### src/rtl/hdmi_vram_arbiter_if.sv
// Bus bundle for the HDMI VRAM arbiter: display fetch, CPU local bus and VRAM port.
// slave is the arbiter's view; master is the view of the requesters and the VRAM macro.
interface hdmi_vram_arbiter_if #(
  parameter int XLEN = 32,
  parameter int AW   = 20,
  parameter int DW   = 8
);
  logic            disp_req;
  logic [AW-1:0]   disp_addr;
  logic            disp_gnt;
  logic            disp_rvalid;
  logic [DW-1:0]   disp_rdata;

  logic            cpu_sel;
  logic [XLEN-1:0] cpu_addr;
  logic [2:0]      cpu_we;
  logic [XLEN-1:0] cpu_qin;
  logic [XLEN-1:0] cpu_qout;
  logic            cpu_ready;

  logic            vram_en;
  logic            vram_we;
  logic [AW-1:0]   vram_addr;
  logic [DW-1:0]   vram_wdata;
  logic [DW-1:0]   vram_rdata;

  modport slave (
    input  disp_req, disp_addr, cpu_sel, cpu_addr, cpu_we, cpu_qin, vram_rdata,
    output disp_gnt, disp_rvalid, disp_rdata, cpu_qout, cpu_ready,
           vram_en, vram_we, vram_addr, vram_wdata
  );

  modport master (
    output disp_req, disp_addr, cpu_sel, cpu_addr, cpu_we, cpu_qin, vram_rdata,
    input  disp_gnt, disp_rvalid, disp_rdata, cpu_qout, cpu_ready,
           vram_en, vram_we, vram_addr, vram_wdata
  );
endinterface

### src/rtl/hdmi_vram_arbiter.sv
// Single-port VRAM arbiter: display fetch has priority, a starvation counter
// forces a CPU grant after STARVE_MAX consecutive display grants.
module hdmi_vram_arbiter #(
  parameter int              XLEN       = 32,
  parameter int              AW         = 20,
  parameter int              DW         = 8,
  parameter logic [XLEN-1:0] VRAM_BASE  = 32'h0020_0000,
  parameter int              STARVE_MAX = 8
) (
  input  logic              clk,
  input  logic              rst,
  hdmi_vram_arbiter_if.slave bus
);
  localparam int CW = $clog2(STARVE_MAX + 1);

  typedef enum logic [1:0] {IDLE, WAIT, RD, DONE} state_t;
  typedef enum logic [1:0] {OWN_NONE, OWN_DISP, OWN_CPU} owner_t;

  state_t          state;
  owner_t          rd_owner;
  logic [CW-1:0]   cnt;
  logic [DW-1:0]   rdata_hold;
  logic [XLEN-1:0] qout;
  logic            ready;

  logic [XLEN-1:0] cpu_off;
  logic            in_win, cpu_wr, cpu_pend, starved, cpu_gnt, disp_gnt;

  assign cpu_off  = bus.cpu_addr - VRAM_BASE;
  assign in_win   = (cpu_off[XLEN-1:AW] == '0);
  assign cpu_wr   = |bus.cpu_we;
  assign cpu_pend = !rst && bus.cpu_sel && in_win && (state == IDLE || state == WAIT);
  assign starved  = (cnt == CW'(STARVE_MAX));
  assign cpu_gnt  = cpu_pend && (!bus.disp_req || starved);
  // Grants are masked during reset so nothing reaches the VRAM macro.
  assign disp_gnt = !rst && bus.disp_req && !cpu_gnt;

  assign bus.disp_gnt    = disp_gnt;
  assign bus.vram_en     = cpu_gnt || disp_gnt;
  assign bus.vram_we     = cpu_gnt && cpu_wr;
  assign bus.vram_addr   = cpu_gnt ? cpu_off[AW-1:0] : bus.disp_addr;
  assign bus.vram_wdata  = bus.cpu_qin[DW-1:0];
  assign bus.disp_rvalid = (rd_owner == OWN_DISP);
  assign bus.disp_rdata  = bus.disp_rvalid ? bus.vram_rdata : rdata_hold;
  assign bus.cpu_qout    = qout;
  assign bus.cpu_ready   = ready;

  always_ff @(posedge clk) begin
    if (rst) begin
      state      <= IDLE;
      rd_owner   <= OWN_NONE;
      cnt        <= '0;
      rdata_hold <= '0;
      qout       <= '0;
      ready      <= 1'b0;
    end else begin
      ready <= 1'b0;
      if (bus.disp_rvalid) rdata_hold <= bus.vram_rdata;
      rd_owner <= disp_gnt             ? OWN_DISP :
                  (cpu_gnt && !cpu_wr) ? OWN_CPU  : OWN_NONE;
      // Only count display grants that actually keep a CPU request waiting.
      if (disp_gnt && cpu_pend) cnt <= starved ? cnt : cnt + 1'b1;
      else                      cnt <= '0;

      case (state)
        IDLE, WAIT: begin
          if (cpu_gnt) begin
            state <= cpu_wr ? DONE : RD;
            ready <= cpu_wr;
            qout  <= '0;
          end else if (state == IDLE && bus.cpu_sel && !in_win) begin
            state <= DONE;
            ready <= 1'b1;
            qout  <= '0;
          end else begin
            state <= cpu_pend ? WAIT : IDLE;
          end
        end
        RD: begin
          qout  <= {{(XLEN-DW){1'b0}}, bus.vram_rdata};
          ready <= 1'b1;
          state <= DONE;
        end
        DONE:    state <= IDLE;
        default: state <= IDLE;
      endcase
    end
  end
endmodule

### src/flat_wrapper.sv
// flat-port wrapper written by rule: the top's interface ports become plain ports
module hdmi_vram_arbiter_flat 
#(
  parameter int              XLEN       = 32,
  parameter int              AW         = 20,
  parameter int              DW         = 8,
  parameter logic [XLEN-1:0] VRAM_BASE  = 32'h0020_0000,
  parameter int              STARVE_MAX = 8
)
  (clk, rst, bus_disp_req, bus_disp_addr, bus_cpu_sel, bus_cpu_addr, bus_cpu_we, bus_cpu_qin, bus_vram_rdata, bus_disp_gnt, bus_disp_rvalid, bus_disp_rdata, bus_cpu_qout, bus_cpu_ready, bus_vram_en, bus_vram_we, bus_vram_addr, bus_vram_wdata);
  hdmi_vram_arbiter_if #(.XLEN(XLEN), .AW(AW), .DW(DW)) bus_i ();
  input  logic clk;
  input  logic rst;
  input wire logic [$bits(bus_i.disp_req)-1:0] bus_disp_req;
  input wire logic [$bits(bus_i.disp_addr)-1:0] bus_disp_addr;
  input wire logic [$bits(bus_i.cpu_sel)-1:0] bus_cpu_sel;
  input wire logic [$bits(bus_i.cpu_addr)-1:0] bus_cpu_addr;
  input wire logic [$bits(bus_i.cpu_we)-1:0] bus_cpu_we;
  input wire logic [$bits(bus_i.cpu_qin)-1:0] bus_cpu_qin;
  input wire logic [$bits(bus_i.vram_rdata)-1:0] bus_vram_rdata;
  output wire logic [$bits(bus_i.disp_gnt)-1:0] bus_disp_gnt;
  output wire logic [$bits(bus_i.disp_rvalid)-1:0] bus_disp_rvalid;
  output wire logic [$bits(bus_i.disp_rdata)-1:0] bus_disp_rdata;
  output wire logic [$bits(bus_i.cpu_qout)-1:0] bus_cpu_qout;
  output wire logic [$bits(bus_i.cpu_ready)-1:0] bus_cpu_ready;
  output wire logic [$bits(bus_i.vram_en)-1:0] bus_vram_en;
  output wire logic [$bits(bus_i.vram_we)-1:0] bus_vram_we;
  output wire logic [$bits(bus_i.vram_addr)-1:0] bus_vram_addr;
  output wire logic [$bits(bus_i.vram_wdata)-1:0] bus_vram_wdata;
  assign bus_i.disp_req = bus_disp_req;
  assign bus_i.disp_addr = bus_disp_addr;
  assign bus_i.cpu_sel = bus_cpu_sel;
  assign bus_i.cpu_addr = bus_cpu_addr;
  assign bus_i.cpu_we = bus_cpu_we;
  assign bus_i.cpu_qin = bus_cpu_qin;
  assign bus_i.vram_rdata = bus_vram_rdata;
  assign bus_disp_gnt = bus_i.disp_gnt;
  assign bus_disp_rvalid = bus_i.disp_rvalid;
  assign bus_disp_rdata = bus_i.disp_rdata;
  assign bus_cpu_qout = bus_i.cpu_qout;
  assign bus_cpu_ready = bus_i.cpu_ready;
  assign bus_vram_en = bus_i.vram_en;
  assign bus_vram_we = bus_i.vram_we;
  assign bus_vram_addr = bus_i.vram_addr;
  assign bus_vram_wdata = bus_i.vram_wdata;
  hdmi_vram_arbiter #(.XLEN(XLEN), .AW(AW), .DW(DW), .VRAM_BASE(VRAM_BASE), .STARVE_MAX(STARVE_MAX)) u_core (.clk(clk), .rst(rst), .bus(bus_i));
endmodule
### config.mk
export PLATFORM = asap7
export DESIGN_NAME = hdmi_vram_arbiter_flat
export DESIGN_NICKNAME = d
export VERILOG_FILES = /design/src/rtl/hdmi_vram_arbiter_if.sv /design/src/rtl/hdmi_vram_arbiter.sv /design/src/flat_wrapper.sv
export SDC_FILE = /design/constraint.sdc
export NUM_CORES = 1
export LEC_CHECK = 0
export BUFFER_PORTS_ARGS = -buffer_cell BUFx2_ASAP7_75t_R
export CORE_AREA = 2 2 11.9 12.1
export CORNER = TC
export CTS_CLUSTER_DIAMETER = 40
export DETAILED_ROUTE_END_ITERATION = 16
export DIE_AREA = 0 0 13.9 14.1
export PLACE_DENSITY = 0.67
export SETUP_SLACK_MARGIN = 30.0
export SLEW_MARGIN = 20
export SYNTH_ARGS = -nofsm -noshare
export SYNTH_HDL_FRONTEND = slang
export SYNTH_SLANG_ARGS = --single-unit
### constraint.sdc
# times in ps, capacitances in fF
create_clock -name clk -period 885 [get_ports clk]
set_input_delay 177 -clock clk [delete_from_list [all_inputs] [get_ports clk]]
set_output_delay 177 -clock clk [all_outputs]
set_load 1 [all_outputs]
==> results of run 1 <==
## worst max-delay path: cells and delay by family
kind	cells	cell delay [ps]
AND/OR/NAND/NOR	4	209
buffers and inverters	2	37
AO/OA/AOI/OAI	1	25
## worst max-delay path by stage
stage / end
final: bus_vram_addr[1]
after global routing: bus_vram_addr[1]
after CTS: bus_vram_addr[7]
after detailed placement: bus_vram_addr[1]
after global placement: bus_vram_addr[1]
after floorplan: bus_vram_addr[11]
## per-stage QoR
stage	instance area (µm²)	utilization
4_1_cts	32.1	0.336
3_5_place_dp	31.5	0.329
2_1_floorplan	24.6	-
6_report	32.1	0.336
3_3_place_gp	31.5	0.329
5_1_grt	32.1	0.336
## cell families after synthesis
logic type,share of synthesized area
DFF,0.309
and+or+nand+nor,0.262
xor gates and xnor gates,0.0136
other,0.00185
buffers and inverters,0.163
AOI/OAI and AO/OA,0.251
## cell type report
cell class	count	area, µm²
clock buffers	4	0.656
fillers	514	63.4
inverters	18	0.787
multi-input cells	128	12.4
flip-flops and latches	25	7.29
well taps	72	2.10
tie cells	24	1.05
repair buffers	107	7.80
## power groups by stage
stage,Combinational (mW),Sequential [mW],Clock [mW]
2_1_floorplan,0.0151,0.0372,0
3_3_place_gp,0.0220,0.0373,0
3_5_place_dp,0.0222,0.0373,0
4_1_cts,0.0222,0.0358,0.0261
5_1_grt,0.0235,0.0358,0.0268
6_report,0.0220,0.0357,0.0255
## state kept, by name, summed over array words and instances (netlist names)
signal                cells
u_core.rdata_hold         8
u_core.state              2
u_core.bus.cpu_ready      1
u_core.rd_owner           2
u_core.cnt                4
u_core.bus.cpu_qout       8
## cells in the mapped netlist, types with 3 or more instances
master / count
OR4x1: 3
AND2x2: 33
INVx1: 18
AO21x1: 27
OR3x1: 5
BUFx2: 38
NOR2x1: 14
AO21x2: 18
AND3x1: 3
DFFHQNx1: 25
OA211x2: 10
## routing by layer
metal  track usage  wire, µm  vias to the layer above
M5          0.0299       106                        4
M3          0.0752       296                      167
M1               -         -                      833
M6        0.000309         0                        0
M7               0         0                        -
M4          0.0350       110                      109
M2          0.0746       240                      965
==> run metrics, run 1 <==
status completed; Logic pwr share 0.265; CTS Hold Buffers Added 0; Core Box Area 95.5 µm²; post-route antenna net violation count 0; most frequent CP cell BUFx2; Slew Limit Headroom 0.538; Total GRT Usage 0.0430; period utilization 0.711; Pint 62.6 µW; Inst Count DP 374; Netlist Area Pre-Place 23.6 µm²; Max stage delay on crit path 69 ps; WL/cell 1.99 µm; gr ovfl total 0; Die Width 13.9 µm; CP Cell Sequence BUFx2 > OR4x1 > OR5x1 > OR3x2 > AND2x2 > AO21x2 > BUFx2; Hold WS 69.2 ps; Power per Cell Area 2590 nW/µm²; Clk pwr share 0.306; Slowest cell on crit path OR3x2; Finished Layout Cells 378; setup bufs post-CTS 0; CTS HTree Levels 1; synth warn 1; CTS tree built; top_reg_cell synth DFFHQNx1; Post-Place Setup Slack 255 ps; hold wc startpoint u_core.cnt[2]$_SDFFE_PP0N_; routability cong. 0.531; Final Hold Fails 0; Distinct cells, synth 25; leading cell types in the layout, fill and taps excluded 110 x BUFx2, 33 x AND2x2, 27 x AO21x1, 25 x DFFHQNx1, 24 x TIELOx1; Tot Pwr 83.3 µW; via count 2078; post-synth top area cell DFFHQNx1; DRC 0; fraction of layout cells with a size suffix above 1 0.588; clock sinks 25; Avg Vias per Cell 5.50; nature of the critical path endpoint output pin; Die Area 196 µm²; DR iter-0 viols 91; final net count 406; CP arrival 453 ps; Resize count post-CTS 0; final WL 753 µm; crit-path max FO 23; fin. max-slew vios 0; CTS Root Cell BUFx2; Post-synth ARST share 0; ranking of synthesized cells by area DFFHQNx1 31%, AND2x2 12%, BUFx2 12%, AO21x1 10%, AO21x2 7.8%; unrepaired setup endpoints after global routing no; Cells after Synth 212; Net Switching 20.7 µW; Critical Path RT 708 ps; VDD IR max 1.19 mV; Reg2Reg Setup Slack 593 ps; Static Leak 27.4 nW; kind of critical path in -> out; Hold Path Class reg -> reg; Yosys top cell area share 0.309; initial core utilization 0.247; row count 36; Top Ports 172; max cap viols 0; type of origin of the critical path primary input; r2r endpoint u_core.bus.cpu_qout[1]$_SDFFE_PP0P_; Avg Synthesized Cell Area 0.111 µm²; Endpoint, Worst Hold u_core.cnt[2]$_SDFFE_PP0N_; first-pass GRT wire length 1080 µm; Fmax achieved 1590 MHz; skew final 4.48 ps; largest net degree at the start of global routing 24; die height 14.1 µm; Worst-Skew Late Latency 51 ps; worst setup margin 255 ps; router iterations before antenna repair 2; total CTS buffers 3; DP HPWL 660 µm; worst flop-to-flop path startpoint u_core.cnt[1]$_SDFFE_PP0N_; worst slew pin tran 148 ps; number of global-route vias before repair 1985; Final Setup Violations 0; CP Launch Point bus_cpu_addr[30]; clk buf depth 2; R2R cell count 5; Setup TNS 0 ps; most common library cell in the layout ignoring fill and taps BUFx2; diodes inserted 0; IO buf count 107; Area growth, synth to finish 36.0%; WHS Path Cells 2; Seq/Total Area, Yosys 0.309; Seq pwr share 0.429; register clock-pin slew on the reported worst setup and hold paths 44 ps; Period minus WS final 630 ps; #FFs+latches synth 25; Switching Share 0.248
Note: power is estimated with default switching activity, not from simulation.
==> run 2: changes to the inputs <==
Settings changed: ABC_AREA set to 1, CORE_AREA 2 2 11.9 12.1 to 2 2 12 12.2, DIE_AREA 0 0 13.9 14.1 to 0 0 14 14.2.
Clock period 885 ps to 580 ps, I/O delays scaled along.
==> run 2 against run 1 <==
Net effect:
- non-clock buffer count is the same
- hold slack lost 1.1 ps
- critical path depth grew 1
- worst setup slack lost 210 ps
- clock power grew 8.2%
- sequential cell count is the same
- power grew 40%
- largest power group unchanged
==> run metrics, run 2 <==
status completed; final WL 700 µm; worst slew pin tran 104 ps; #FFs+latches synth 25; Final Hold Fails 0; leading cell types in the layout, fill and taps excluded 110 x BUFx2, 29 x AND2x2, 29 x AO21x1, 26 x INVx1, 25 x DFFHQNx1; top_reg_cell synth DFFHQNx1; Hold WS 68.0 ps; crit-path max FO 26; M2 Wirelength 210 µm; Tot Pwr 117 µW; synth cell count leaders 39 x BUFx2, 29 x AND2x2, 29 x AO21x1; Total GRT Usage 0.0410; multi-input logic area 12.8 µm²; period utilization 0.913; router iterations before antenna repair 3; Slew Limit Headroom 0.675; type of origin of the critical path primary input; initial core utilization 0.246; first-pass GRT wire length 1050 µm; Worst-Skew Late Latency 49 ps; CTS Hold Buffers Added 0; diodes inserted 0; WL/cell 1.77 µm; count leader, synth BUFx2; clk buf depth 2; Netlist Area Pre-Place 24.5 µm²; CP arrival 414 ps; row count 37; worst setup margin 50.3 ps; Die Width 14 µm; nature of the critical path endpoint output pin; routability cong. 0.516; post-synth top area cell DFFHQNx1; largest net degree at the start of global routing 27; skew final 4.53 ps; M3 Routed Length 254 µm; fill count 520; post-route antenna net violation count 0; Post-synth ARST share 0; die height 14.2 µm; setup bufs post-CTS 0; DP HPWL 631 µm; DR iter-0 viols 36; Critical Path RT 464 ps; Power per Cell Area 3550 nW/µm²; Setup TNS 0 ps; Top Ports 172; DRC 0; kind of critical path in -> out; Fmax achieved 1890 MHz; Resize count post-CTS 0; Post-Place Setup Slack 48.6 ps; Cells after Synth 228; CTS Root Cell BUFx2; Die Area 199 µm²; CTS tree built; VDD IR max 0.943 mV; Period minus WS final 530 ps; synth warn 1; most common library cell in the layout ignoring fill and taps BUFx2; Reg area 7.29 µm²; via count 1999; Avg Vias per Cell 5.05; unrepaired setup endpoints after global routing no; final net count 422; CTS HTree Levels 1; register clock-pin slew on the reported worst setup and hold paths 40 ps; Static Leak 27.6 nW; Seq/Total Area, Yosys 0.298; fraction of layout cells with a size suffix above 1 0.478; total CTS buffers 3; Avg Synthesized Cell Area 0.107 µm²; number of global-route vias before repair 2002; IO buf count 107; Area growth, synth to finish 34.6%; Core Box Area 99.3 µm²; Final Setup Violations 0; Layout Utilization 0.332; gr ovfl total 0; DR WL M4 81 µm; fin. max-slew vios 0; clock sinks 25; Distinct cells, synth 23; ranking of synthesized cells by area DFFHQNx1 30%, BUFx2 12%, AND2x2 10%, AO21x1 10%, NOR2x1 7.9%; Yosys top cell area share 0.298; Hold Path Class reg -> reg; max cap viols 0
## run 2: kinds of logic after synthesis
kind of cell | after synthesis | share of synthesized area
AO/OA/AOI/OAI | 43 | 0.174
XOR/XNOR | 2 | 0.0131
buffers and inverters | 70 | 0.176
flip-flops | 25 | 0.298
other | 1 | 0.00179
AND/OR/NAND/NOR | 87 | 0.337
## run 2: layer usage
metal,track usage,vias to the layer above,part of all wire
M1,-,837,-
M2,0.0705,881,0.30
M3,0.0681,159,0.36
M4,0.0232,118,0.12
M5,0.0441,4,0.22
M6,0.000923,0,0.0014
M7,0,-,0
## run 2: area by class of cell
type / instances / share of cell area
multi-input cells: 132 / 0.390
repair buffers: 107 / 0.237
flip-flops and latches: 25 / 0.221
well taps: 74 / 0.0655
inverters: 30 / 0.0416
tie cells: 24 / 0.0319
clock buffers: 4 / 0.0128
## run 2: final timing paths
path	start	to	slack, ps	cells past startpoint
setup reg to reg	u_core.state[1]$_SDFF_PP0_	u_core.state[0]$_SDFF_PP0_	250	6
hold reg to reg	u_core.bus.cpu_qout[1]$_SDFFE_PP0P_	u_core.bus.cpu_qout[1]$_SDFFE_PP0P_	68	3
hold / removal	u_core.bus.cpu_qout[1]$_SDFFE_PP0P_	u_core.bus.cpu_qout[1]$_SDFFE_PP0P_	68	3
setup / recovery	rst	bus_vram_addr[13]	50	8
## run 2: where the power goes
| part | leakage, nW | total [mW] | internal (mW) | switching [mW] |
|---|---|---|---|---|
| sequential | 5.55 | 0.0559 | 0.0543 | 0.00167 |
| combinational | 21.6 | 0.0332 | 0.0168 | 0.0165 |
| clock | 0.512 | 0.0276 | 0.0126 | 0.0150 |
## run 2: critical path: stages
cell and delay, ps:
BUFx2 36, INVx2 34, AND3x1 41, NAND3x2 17, NOR2x2 47, INVx2 58
AO21x1 35, BUFx2 21
## run 2: stage by stage
step                      instance area (µm²)  instances
after floorplan                          25.5        251
after global placement                   32.5        392
after detailed placement                 32.5        392
after CTS                                32.9        396
after global routing                     32.9        396
final                                    32.9        396
==> run 3: changes to the inputs <==
Settings changed: CORE_AREA 2 2 12 12.2 to 1 1 11 11.2, DIE_AREA 0 0 14 14.2 to 0 0 12 12.2.
==> run 3 against run 2 <==
Net effect:
- critical path depth unchanged
- die area decreased by 26%
- register-to-register slack about the same
- hold slack improved by 0.23 ps
- non-clock buffer count unchanged
- sequential share of layout area decreased by 0.16 points
- power increased by 9.3%
- combinational power about the same
- global-route usage increased by 0.37 points
==> run metrics, run 3 (synthesis gave the netlist of run 2 again) <==
status completed; DP HPWL 499 µm; CTS tree built; Hold WS 68.3 ps; first-pass GRT wire length 878 µm; die height 12.2 µm; Area growth, synth to finish 35.5%; Core Box Area 99.3 µm²; Critical Path RT 464 ps; M2 Wirelength 185 µm; worst slew pin tran 107 ps; Logic pwr share 0.259; final WL 568 µm; Static Leak 28.1 nW; VDD IR max 1.70 mV; CTS Hold Buffers Added 0; DR WL M4 52 µm; Avg Vias per Cell 5.06; final net count 422; CTS HTree Levels 1; via count 2004; DRC 0; WL/cell 1.43 µm; number of global-route vias before repair 2056; Seq pwr share 0.439; Switching Share 0.268; Top Ports 172; most common library cell in the layout ignoring fill and taps BUFx2; post-route antenna net violation count 0; leading cell types in the layout, fill and taps excluded 110 x BUFx2, 29 x AND2x2, 29 x AO21x1, 26 x INVx1, 25 x DFFHQNx1; total CTS buffers 3; CP Cell Sequence BUFx2 > INVx2 > AND3x1 > NAND3x2 > NOR2x2 > INVx2 > AO21x1 > BUFx2; Final Setup Violations 0; Post-Place Setup Slack 49.4 ps; Die Area 146 µm²; multi-input logic area 12.8 µm²; Fmax achieved 1880 MHz; nature of the critical path endpoint output pin; clock sinks 25; register clock-pin slew on the reported worst setup and hold paths 45 ps; critical path's top delay family buffers and inverters; router iterations before antenna repair 2; Power per Cell Area 3850 nW/µm²; Crit path buffers/inverters 4; Setup TNS 0 ps; Hold Path Class reg -> reg; largest net degree at the start of global routing 27; clk buf depth 2; Clk pwr share 0.302; Final Hold Fails 0; row count 37; unrepaired setup endpoints after global routing no; Slowest cell on crit path INVx2; Max stage delay on crit path 57 ps; initial core utilization 0.246; diodes inserted 0; type of origin of the critical path primary input; fraction of layout cells with a size suffix above 1 0.478; Reg area 7.29 µm²; skew final 4.25 ps; Net Switching 34.1 µW; Slew Limit Headroom 0.665; worst setup margin 49.0 ps; routability cong. 0.523; IO buf count 107; kind of critical path in -> out; Total GRT Usage 0.0446; setup bufs post-CTS 0; fin. max-slew vios 0; CTS Root Cell BUFx2; Period minus WS final 531 ps; max cap viols 0; CP arrival 415 ps; fill count 513; DR iter-0 viols 25; gr ovfl total 0; Worst-Skew Late Latency 50 ps; Pint 93.4 µW; M3 Routed Length 230 µm; crit-path max FO 26; period utilization 0.915; Die Width 12 µm; Resize count post-CTS 0
==> run 3: changes by cell type in the layout (fill, tap and decap cells not counted) <==
cell	change
BUFx10	-1
BUFx24	+1
==> run 3: worst paths after layout <==
kind | start | to | slack (ps) | cells past startpoint
min | u_core.bus.cpu_qout[5]$_SDFFE_PP0P_ | u_core.bus.cpu_qout[5]$_SDFFE_PP0P_ | 68 | 3
max | rst | bus_vram_addr[10] | 49 | 8
min reg2reg | u_core.bus.cpu_qout[5]$_SDFFE_PP0P_ | u_core.bus.cpu_qout[5]$_SDFFE_PP0P_ | 68 | 3
max reg2reg | u_core.state[1]$_SDFF_PP0_ | u_core.state[0]$_SDFF_PP0_ | 250 | 6
==> run 3: routing by layer <==
layer,vias to the layer above,share of wire,track usage
M2,897,0.33,0.0828
M3,162,0.40,0.0786
M1,837,-,-
M7,-,0,0
M6,0,0,0.000423
M4,106,0.092,0.0198
M5,2,0.17,0.0419
==> run 3: power groups by stage <==
stage,Sequential [mW],Combinational [mW],Clock (mW)
floorplan,0.0576,0.0232,0
global placement,0.0584,0.0330,0
detailed placement,0.0584,0.0332,0
CTS,0.0560,0.0333,0.0393
global route,0.0561,0.0350,0.0407
finish,0.0560,0.0330,0.0386
==> run 3: worst register-to-register path: cells and delay by family (launching register included) <==
family	cells	stage delay (ps)
compound gates	1	19
buf+inv	1	64
flops	1	96
simple gates	4	137
==> run 3: cell type report <==
type                       count  share of cell area
tap                           74              0.0651
timing repair buffer         107               0.235
clock buffer                   4              0.0198
tie                           24              0.0317
inverter                      30              0.0413
sequential                    25               0.220
multi-input combinational    132               0.387
==> run 3: metrics by stage <==
stage | cell area, µm² | utilization | std cells | total power [mW]
3_5_place_dp | 32.5 | 0.327 | 392 | 0.0915
6_report | 33.2 | 0.334 | 396 | 0.128
3_3_place_gp | 32.5 | 0.327 | 392 | 0.0914
5_1_grt | 33.2 | 0.334 | 396 | 0.132
4_1_cts | 33.2 | 0.334 | 396 | 0.129
2_1_floorplan | 25.5 | - | 251 | 0.0807
